$ cat src/rtl/alu_wb_regfile.sv
// Write-back stage: 2-entry result queue draining into an 8x16 register file with two read ports.
// Latency: accepted result lands in the register file one edge after accept (no stall); reads are combinational.
// Backpressure: in_ready drops when both queue slots are full or reset is high; wb_stall holds the drain.
//
// Ports:
//   clk, reset                    - clock; synchronous active-high reset
//   in_valid/in_ready             - result handshake; in_data/in_waddr carry the result and destination
//   wb_stall                      - when 1, the queue head is not written this cycle
//   rs_addr/rs_data, rt_addr/rt_data - combinational operand read ports (register 0 always reads 0)
//   wb_count, wb_busy             - registered queue occupancy (0..2) and occupancy != 0
//
// Optional macro WB_BYPASS_EN: read ports forward queued results (newest match wins) ahead of the
// register file. Without it, queued results are invisible until written.
module alu_wb_regfile #(
    parameter int DATA_W  = 16,
    parameter int REG_CNT = 8,
    parameter int ADDR_W  = 3
) (
    input  logic              clk,
    input  logic              reset,
    input  logic              in_valid,
    output logic              in_ready,
    input  logic [DATA_W-1:0] in_data,
    input  logic [ADDR_W-1:0] in_waddr,
    input  logic              wb_stall,
    input  logic [ADDR_W-1:0] rs_addr,
    input  logic [ADDR_W-1:0] rt_addr,
    output logic [DATA_W-1:0] rs_data,
    output logic [DATA_W-1:0] rt_data,
    output logic [1:0]        wb_count,
    output logic              wb_busy
);

    // Queue storage; validity is tracked solely by count, so slots need no reset.
    logic [ADDR_W-1:0] q_addr [2];
    logic [DATA_W-1:0] q_data [2];
    logic              rd_ptr;
    logic              wr_ptr;
    logic [1:0]        count;

    logic [DATA_W-1:0] regs [REG_CNT];

    logic              accept;
    logic              drain;

    // Ready is a pure function of state (plus reset), so a full queue stays not-ready
    // even on a cycle where the head drains.
    assign in_ready = !reset && (count != 2'd2);
    assign accept   = in_valid && in_ready;
    assign drain    = (count != 2'd0) && !wb_stall;

    assign wb_count = count;
    assign wb_busy  = (count != 2'd0);

    always_ff @(posedge clk) begin
        if (accept) begin
            q_addr[wr_ptr] <= in_waddr;
            q_data[wr_ptr] <= in_data;
        end
    end

    always_ff @(posedge clk) begin
        if (reset) begin
            count  <= 2'd0;
            rd_ptr <= 1'b0;
            wr_ptr <= 1'b0;
            for (int i = 0; i < REG_CNT; i++) begin
                regs[i] <= '0;
            end
        end else begin
            if (accept) begin
                wr_ptr <= ~wr_ptr;
            end
            if (drain) begin
                rd_ptr <= ~rd_ptr;
                // Writes to register 0 retire normally but leave it at zero.
                if (q_addr[rd_ptr] != '0) begin
                    regs[q_addr[rd_ptr]] <= q_data[rd_ptr];
                end
            end
            case ({accept, drain})
                2'b10:   count <= count + 2'd1;
                2'b01:   count <= count - 2'd1;
                default: count <= count;
            endcase
        end
    end

    // Both read ports share one lookup; index 0 is rs, index 1 is rt.
    logic [ADDR_W-1:0] raddr [2];
    logic [DATA_W-1:0] rdata [2];

    assign raddr[0] = rs_addr;
    assign raddr[1] = rt_addr;
    assign rs_data  = rdata[0];
    assign rt_data  = rdata[1];

    always_comb begin
        for (int p = 0; p < 2; p++) begin
            rdata[p] = (raddr[p] == '0) ? '0 : regs[raddr[p]];
`ifdef WB_BYPASS_EN
            // Head first, then tail, so the newest matching entry takes precedence.
            if (raddr[p] != '0) begin
                if ((count != 2'd0) && (q_addr[rd_ptr] == raddr[p])) begin
                    rdata[p] = q_data[rd_ptr];
                end
                if ((count == 2'd2) && (q_addr[~rd_ptr] == raddr[p])) begin
                    rdata[p] = q_data[~rd_ptr];
                end
            end
`endif
        end
    end

endmodule

$ cat config.mk
export PLATFORM = ihp-sg13g2
export DESIGN_NAME = alu_wb_regfile
export DESIGN_NICKNAME = d
export VERILOG_FILES = /design/src/rtl/alu_wb_regfile.sv
export SDC_FILE = /design/constraint.sdc
export NUM_CORES = 1
export LEC_CHECK = 0
export BUFFER_PORTS_ARGS = -buffer_cell sg13g2_buf_1
export CAP_MARGIN = 20
export CORE_MARGIN = 20
export CORE_UTILIZATION = 45
export DETAILED_ROUTE_END_ITERATION = 10
export GPL_ROUTABILITY_DRIVEN = 0
export GPL_TIMING_DRIVEN = 0
export PLACE_DENSITY = 0.68
export SETUP_SLACK_MARGIN = 0.4
export SYNTH_ARGS = -nofsm -noshare
export SYNTH_HDL_FRONTEND = slang
export SYNTH_SLANG_ARGS = --single-unit
$ cat constraint.sdc
create_clock -name clk -period 1.95 [get_ports clk]
set_input_delay 0.195 -clock clk [delete_from_list [all_inputs] [get_ports clk]]
set_output_delay 0.195 -clock clk [all_outputs]
set_load 0.01 [all_outputs]
==> impl_metrics.toml, run 1 <==
[grt]
antenna_found_initial = 0
grt_pass1_vias = 6541
grt_usage_pct = 8.59
grt_pass1_wl_um = 48800
grt_overflow = 0
grt_max_degree = 17

[outcome]
violations = "max-fanout violations"
status = "finished, violations left"

[timing]
holdWs_ns = 0.0302
worst_pin_slew_ns = 0.326
hold_viol = 0
finClkSkew_ns = 0.00495
slew_headroom_pct = 87.0
fin_crit_ns = 1.50
rsz0062_at_grt = "false"
setup_viol = 0
setup_slack_ns = 0.448
slew_violations = 0
max_clock_freq_mhz = 666
drv_fanout = 1
fin_tns_setup_ns = 0
fin_crit_sh_pct = 77.0

[finish]
seq_area_mm2 = 0.00759
nFillCells = 1743
fin_util_pct = 56.7
nNetsFinal = 1066
multi_input_area_mm2 = 0.00711
syn2layout_area_growth_pct = 22.3
drive_gt1_share_pct = 11.1
diodes = 0

[worst_setup_path]
ff2ff_setup_slack_ns = 0.50
crit_path_end_kind = "primary output"
setup.worst_path.class = "input port to primary output"
required_ns = 1.75
crit_fanout = 8
arrival_ns = 1.31
crit_path_start_kind = "input port"

[routing]
metal3_length_um = 15200
drc_errors = 0
initialDrtViolationCount = 428
finalWirelength_um = 32700
drtPass1Iterations = 4
vias_per_cell = 5.89
final_antenna_net_count = 0
dr_wl_metal4_um = 1110
wire_per_inst_um = 31.5
route.vias.total = 6128
wl_metal2_um = 16500

[clock_tree]
htree_levels = 5
numCtsBuffers = 49
tritoncts = "built"
clock-root-buffer = "buf_8"
postCtsSetupBuffers = 0
clkTransAtPathRegs_ns = 0.02
clk_latency_ns = 0.37
cts.sinks = 155
clockBufferDepth = 3

[place]
place_ws_ns = 0.159
dpl.hpwl_um = 25300
portBuffers = 55

[pwr]
pwr_density_cell_mw_per_mm2 = 477
p_leak_nw = 1040
ir_drop_v = 0.00809

[logic_synthesis]
synth_cell_types = 26
yosys-mux-area-fraction_pct = 30.8
avgSynthCellArea_um2 = 21.5
synth_common_cells = "mux2_1, dfrbpq_1, nor2b_1"
syn_inst = 729
synth_compound_area_share_pct = 5.00
yosys.area.top_type = "dfrbpq_1"
seq_area_frac_synth_pct = 48.5
synth-xor-area-share_pct = 0.185
syn_area_mm2 = 0.0157
yosys.area.top_type_share_pct = 48.5
ys_ff_latch = 155
yosys.area_share.simple_pct = 9.35
synth_comb_area_leader = "multiplexers"
yosys_warnings = 1
synth_most_common_cell = "mux2_1"
synth.area.top_cells = "dfrbpq_1, mux2_1, mux4_1"
synth_ff_type = "dfrbpq_1"

[floorplanning]
die_w_um = 227
die_area_mm2 = 0.0513
start_util_pct = 46.3
fp.coreArea_mm2 = 0.0338
ios = 65
tap_cells = 0
die_y_um = 227
std_cell_rows = 48

[min_path]
hold_class = "input port to flip-flop"

[run]
drv_cap = 0
## path summary, 6_finish.rpt
kind,from,endpoint,depth (start not counted)
worst max register to register,flip-flop,regs[1][14],9
worst min register to register,q_data[0][1],q_data[0][1],1
worst max-delay path,rs_addr[2],rs_data[12],7
worst min-delay path,in_data[0],q_data[1][0],2
## logic make-up (layout without fill, tap and decap cells)
logic type / count (synthesis) / in the layout
XOR/XNOR: 2 / 2
AO/OA/AOI/OAI: 74 / 74
flip-flops: 155 / 155
buffers and inverters: 101 / 258
other: 1 / 155
multiplexers: 231 / 231
AND/OR/NAND/NOR: 165 / 165
## cell type report
cell class                      instances  share of cell area (%)
Buffer                                 83                    4.55
Clock buffer                           49                    7.85
Clock inverter                          5                   0.142
Inverter                               18                   0.511
Multi-Input combinational cell        472                    37.1
Sequential cell                       155                    39.6
Tie cell                              155                    5.87
Timing Repair Buffer                  103                    4.34
## where the power goes
part,switching (mW),internal (mW),total [mW]
registers,0.104,4.66,4.77
clock network,1.09,2.44,3.53
logic,0.422,0.431,0.853
total,1.61,7.53,9.15
## metrics by stage
stage / instance area, um^2 / cells / total power [mW]
after floorplan: 16800 / 883 / 5.39
after global placement: 17200 / 938 / 5.61
after detailed placement: 17500 / 984 / 5.65
after CTS: 19100 / 1038 / 9.17
after global routing: 19200 / 1040 / 9.43
final: 19200 / 1040 / 9.15
## metal layers
metal / part of all wire, % / vias to the layer above / GRT usage (%)
Metal4: 3.4 / 0 / 0.291
Metal2: 50 / 2788 / 20.6
Metal5: 0 / - / 0
Metal3: 46 / 140 / 14.2
Metal1: - / 3200 / -
## critical path: stages
cell	delay, ns
buf_2	0.12
buf_1	0.19
buf_2	0.22
mux2_1	0.21
a221oi_1	0.16
a21oi_1	0.09
buf_1	0.12
## cells in the final DEF, fill, tap and decap left out, drive strengths merged
cell type and count:
nor3 1, or2 1, nand2 26, nor4 1, mux2 199, a221oi 15, dfrbpq 155, nor2 9
nor2b 119, inv 23, buf 233, tiehi 155, xor2 1, xnor2 1, nand3 2, a21oi 18
a22oi 17, mux4 32, o21ai 24, nand3b 3, nand2b 2, and3 1, dlygate4sd3 2
## state kept, by name (all words and copies together) (netlist names), named ones only
signal	count
wr_ptr	1
wb_count	2
rd_ptr	1
regs	112
q_addr	6
q_data	32
## repair_timing
| item | CTS | global route |
|---|---|---|
| setup endpoints to repair | 127 | 88 |
| gates resized for setup | 17 | 17 |
| endpoints found under the hold margin | 0 | 3 |
| hold buffers | 0 | 2 |
| gates cloned | 0 | 0 |
(Power assumes the default switching activity.)
==> inputs of run 2 (changes only) <==
Clock period 1.95 ns to 1.5 ns, I/O delays scaled along.
==> run 2 against run 1 <==
The run still ends with max-fanout violations unresolved. Global-route usage grew 0.65 points. Total power grew 34%. Clock power rose by 31%. Routed wire length grew 11%. Utilization up 8.9 points. Setup slack got worse by 0.29 ns. First-iteration DRC count shrank 18%. Count of clock-buffer cells in the layout did not move. Critical path type is now flip-flop to flip-flop. Critical endpoint is now regs[4][0]. Highest routed layer is now Metal5.
==> impl_metrics.toml, run 2 (same netlist as run 1, synthesis figures left out) <==
[clock_tree]
cts.sinks = 155
clockBufferDepth = 3
htree_levels = 5
clk_latency_ns = 0.37
clock-root-buffer = "buf_8"
tritoncts = "built"
clkTransAtPathRegs_ns = 0.03
numCtsBuffers = 49

[pwr]
total_power_mw = 12.3
pwr_density_cell_mw_per_mm2 = 555
p_leak_nw = 935
ir_drop_v = 0.00529

[worst_setup_path]
cp_cell_sequence = "buf_8 > buf_16 > buf_8 > or2_1 > o21ai_1 > buf_1 > nand2_2 > buf_8 > buf_4 > buf_16 > mux2_1"
crit_path_end_kind = "flip-flop"
crit_path_start_kind = "flip-flop"
critPathBufInv = 7
cpLargestDelayFamily = "buffers and inverters"
arrival_ns = 1.59
cp_slowest_stage_delay_ns = 0.18
slowest_stage = "dfrbpq_1"
setup.worst_path.class = "flip-flop to flip-flop"
path_common_cell = "buf_8"
required_ns = 1.75
crit_fanout = 6

[routing]
top_layer_used = "Metal5"
drc_errors = 0
metal3_length_um = 15500
finalWirelength_um = 36300
vias_per_cell = 5.81
drtPass1Iterations = 4
dr_wl_metal4_um = 2280
wire_per_inst_um = 31.8
initialDrtViolationCount = 351
route.vias.total = 6625
wl_metal2_um = 18400
final_antenna_net_count = 0

[finish]
layout_commonest_cell = "mux2_1"
fin_area_mm2 = 0.0222
final_cell_count_no_fill = 1141
largest_register_ffs = 112
drive_gt1_share_pct = 27.9
mostFrequentLayoutCells = "mux2_1, tiehi, buf_1, nor2b_1, dfrbpq_2"
diodes = 0
syn2layout_area_growth_pct = 41.5
nNetsFinal = 1167
reg_top3 = "regs x112, q_data x32, q_addr x6"
regMostFlops = "regs"

[run]
drv_cap = 0

[place]
dpl.hpwl_um = 25400
dpl-instance-area_mm2 = 0.0175
dp.cells = 984
portBuffers = 55
place_ws_ns = -0.249

[grt]
grt_pass1_vias = 7039
grt_pass1_wl_um = 52600
grt_max_degree = 17
grt_overflow = 0
grt_usage_pct = 9.24
antenna_found_initial = 0

[timing]
finClkSkew_ns = 0.00830
holdWs_ns = 0.0373
setup_slack_ns = 0.158
max_clock_freq_mhz = 745
drv_fanout = 1
hold_viol = 0
slew_headroom_pct = 89.1
slew_violations = 0
worst_pin_slew_ns = 0.274
fin_crit_sh_pct = 89.5
rsz0062_at_grt = "true"
fin_crit_ns = 1.34
setup_viol = 0

[outcome]
status = "finished, violations left"
violations = "max-fanout violations"

[min_path]
hold_class = "input port to flip-flop"

[floorplanning]
die_w_um = 227
die_y_um = 227
tap_cells = 0
ios = 65
die_area_mm2 = 0.0513
fp.coreArea_mm2 = 0.0338
std_cell_rows = 48
start_util_pct = 46.3
## run 2: power by group
group          total [mW]  internal (mW)  switching (mW)
logic                1.46          0.830           0.630
clock network        4.61           3.17            1.44
registers            6.22           6.08           0.140
## run 2: area by class of cell
class,count,area [um^2]
inverter,18,102
fill,1546,11600
timing repair buffer,204,3020
tie,155,1120
multi-input combinational,472,7210
clock buffer,49,1500
buffer,83,1420
clock inverter,5,27.2
sequential,155,7760
## run 2: metrics by stage
stage          util, %  setup TNS, ns
6_report          65.6              0
5_1_grt           65.6              0
4_1_cts           63.8              0
3_5_place_dp      51.9         -15.71
3_3_place_gp      50.9              0
2_1_floorplan        -              0
## run 2: repair_timing
action | CTS | global route
pin swaps | 25 | 23
setup buffers | 61 | 23
gates resized for setup | 297 | 63
hold buffers | 19 | 0
endpoints found under the setup margin | 179 | 172
hold endpoints to repair | 38 | 0
gates cloned | 0 | 0
## run 2: worst min-delay path, cell delays in order
cell and delay [ns]:
buf_2 0.10, a21oi_1 0.09, nor2_1 0.03
## run 2: layer usage
metal / vias to the layer above / track usage (%)
Metal5: - / 0
Metal4: 2 / 1.08
Metal3: 229 / 14.6
Metal1: 3405 / -
Metal2: 2989 / 22.3
## run 2: final timing paths
path	start	to	slack, ns	depth (start not counted)
worst max register to register	flip-flop	regs[4][0]	0.16	11
worst min-delay path	wb_stall	wb_count[1]	0.04	3
worst min register to register	q_data[0][1]	q_data[0][1]	0.31	1
worst max-delay path	flip-flop	regs[4][0]	0.16	11
==> inputs of run 3 (changes only) <==
Settings changed: CTS_BUF_LIST from default to sg13g2_buf_4.
==> run 3 against run 2 <==
Count of clock-buffer cells in the layout did not move. Die area did not move. Utilization fell by 3.3 points. The run still ends with max-fanout violations unresolved. Clock power fell by 51%. Combinational power fell by 5%. Via count fell by 1.9%. First-iteration DRC count fell by 4.8%. Highest routed layer is now Metal4. Critical path depth fell by 2.
==> impl_metrics.toml, run 3 (same netlist as run 1, synthesis figures left out) <==
[worst_setup_path]
crit_path_start_kind = "flip-flop"
crit_path_end_kind = "flip-flop"
critPathBufInv = 5
cp_slowest_stage_delay_ns = 0.19
cp_cell_sequence = "buf_8 > mux2_1 > nor4_2 > buf_2 > nand2_1 > buf_8 > buf_16 > buf_16 > mux2_1"
crit_fanout = 8
arrival_ns = 1.59
ff2ff_setup_slack_ns = 0.18
required_ns = 1.77
slowest_stage = "dfrbpq_1"
setup.worst_path.class = "flip-flop to flip-flop"
cpLargestDelayFamily = "buffers and inverters"

[timing]
rsz0062_at_grt = "true"
setup_slack_ns = 0.180
worst_pin_slew_ns = 0.273
drv_fanout = 1
holdWs_ns = 0.0480
finClkSkew_ns = 0.0181
slew_headroom_pct = 89.1
setup_viol = 0
hold_viol = 0
slew_violations = 0
fin_crit_ns = 1.32
fin_crit_sh_pct = 88.0
max_clock_freq_mhz = 758

[floorplanning]
std_cell_rows = 48
die_area_mm2 = 0.0513
die_y_um = 227
ios = 65
fp.coreArea_mm2 = 0.0338
tap_cells = 0
die_w_um = 227
start_util_pct = 46.3

[run]
drv_cap = 0

[pwr]
p_leak_nw = 963
total_power_mw = 9.85
pwr_density_cell_mw_per_mm2 = 468
ir_drop_v = 0.00951

[routing]
initialDrtViolationCount = 334
top_layer_used = "Metal4"
wl_metal2_um = 18100
route.vias.total = 6500
finalWirelength_um = 35100
wire_per_inst_um = 30.9
metal3_length_um = 15300
drc_errors = 0
drtPass1Iterations = 4
final_antenna_net_count = 0
dr_wl_metal4_um = 1650
vias_per_cell = 5.72

[clock_tree]
cts.sinks = 155
clock-root-buffer = "buf_4"
htree_levels = 5
clkTransAtPathRegs_ns = 0.04
clk_latency_ns = 0.40
tritoncts = "built"
clockBufferDepth = 3
numCtsBuffers = 49

[finish]
nNetsFinal = 1162
largest_register_ffs = 112
seq_area_mm2 = 0.00775
layout_commonest_cell = "mux2_1"
mostFrequentLayoutCells = "mux2_1, tiehi, buf_1, nor2b_1, dfrbpq_2"
nFillCells = 1625
fin_area_mm2 = 0.0211
syn2layout_area_growth_pct = 34.5
reg_top3 = "regs x112, q_data x32, q_addr x6"
multi_input_area_mm2 = 0.00721
regMostFlops = "regs"
fin_util_pct = 62.3
drive_gt1_share_pct = 26.8
diodes = 0

[place]
dpl-instance-area_mm2 = 0.0175
portBuffers = 55
dpl.hpwl_um = 25400
place_ws_ns = -0.249

[outcome]
violations = "max-fanout violations"
status = "finished, violations left"

[grt]
grt_overflow = 0
grt_usage_pct = 8.94
antenna_found_initial = 0
grt_pass1_wl_um = 51100
grt_pass1_vias = 6956
grt_max_degree = 17

[min_path]
hold_class = "input port to flip-flop"
-- run 3: worst paths after layout --
| path | from | to | depth (start not counted) |
|---|---|---|---|
| hold / removal | wb_stall | wb_count[1] | 4 |
| setup / recovery | flip-flop | regs[2][3] | 9 |
| hold reg to reg | q_data[1][7] | q_data[1][7] | 1 |
| setup reg to reg | flip-flop | regs[2][3] | 9 |
-- run 3: through the flow --
step                instances  TNS [ns]
global placement          938         0
global route             1136         0
finish                   1136         0
detailed placement        984    -15.71
floorplan                 883         0
CTS                      1108         0
-- run 3: area by class of cell --
cell class	count	area share (%)
Tie cell	155	5.34
Clock buffer	49	3.38
Sequential cell	155	36.8
Multi-Input combinational cell	472	34.2
Clock inverter	5	0.129
Inverter	18	0.500
Buffer	83	6.16
Timing Repair Buffer	199	13.5
-- run 3: worst register-to-register path: stages, from the launching register on --
cell,delay [ns]
dfrbpq_1,0.19
buf_8,0.08
mux2_1,0.17
nor4_2,0.13
buf_2,0.14
nand2_1,0.09
buf_8,0.11
buf_16,0.07
buf_16,0.08
mux2_1,0.14
-- run 3: what timing repair did --
| action | CTS | global route |
|---|---|---|
| endpoints found under the hold margin | 39 | 0 |
| hold buffers | 20 | 0 |
| endpoints found under the setup margin | 179 | 173 |
| gates resized for setup | 264 | 62 |
| setup buffers | 50 | 28 |
| pin swaps | 22 | 20 |
-- run 3: report_power, final --
group | internal [mW] | switching, mW
clock | 1.20 | 1.07
combinational | 0.767 | 0.608
sequential | 6.06 | 0.139
-- run 3: routing by layer --
layer	vias up	track usage, %
Metal4	0	0.548
Metal5	-	0
Metal1	3384	-
Metal3	194	14.4
Metal2	2922	21.6
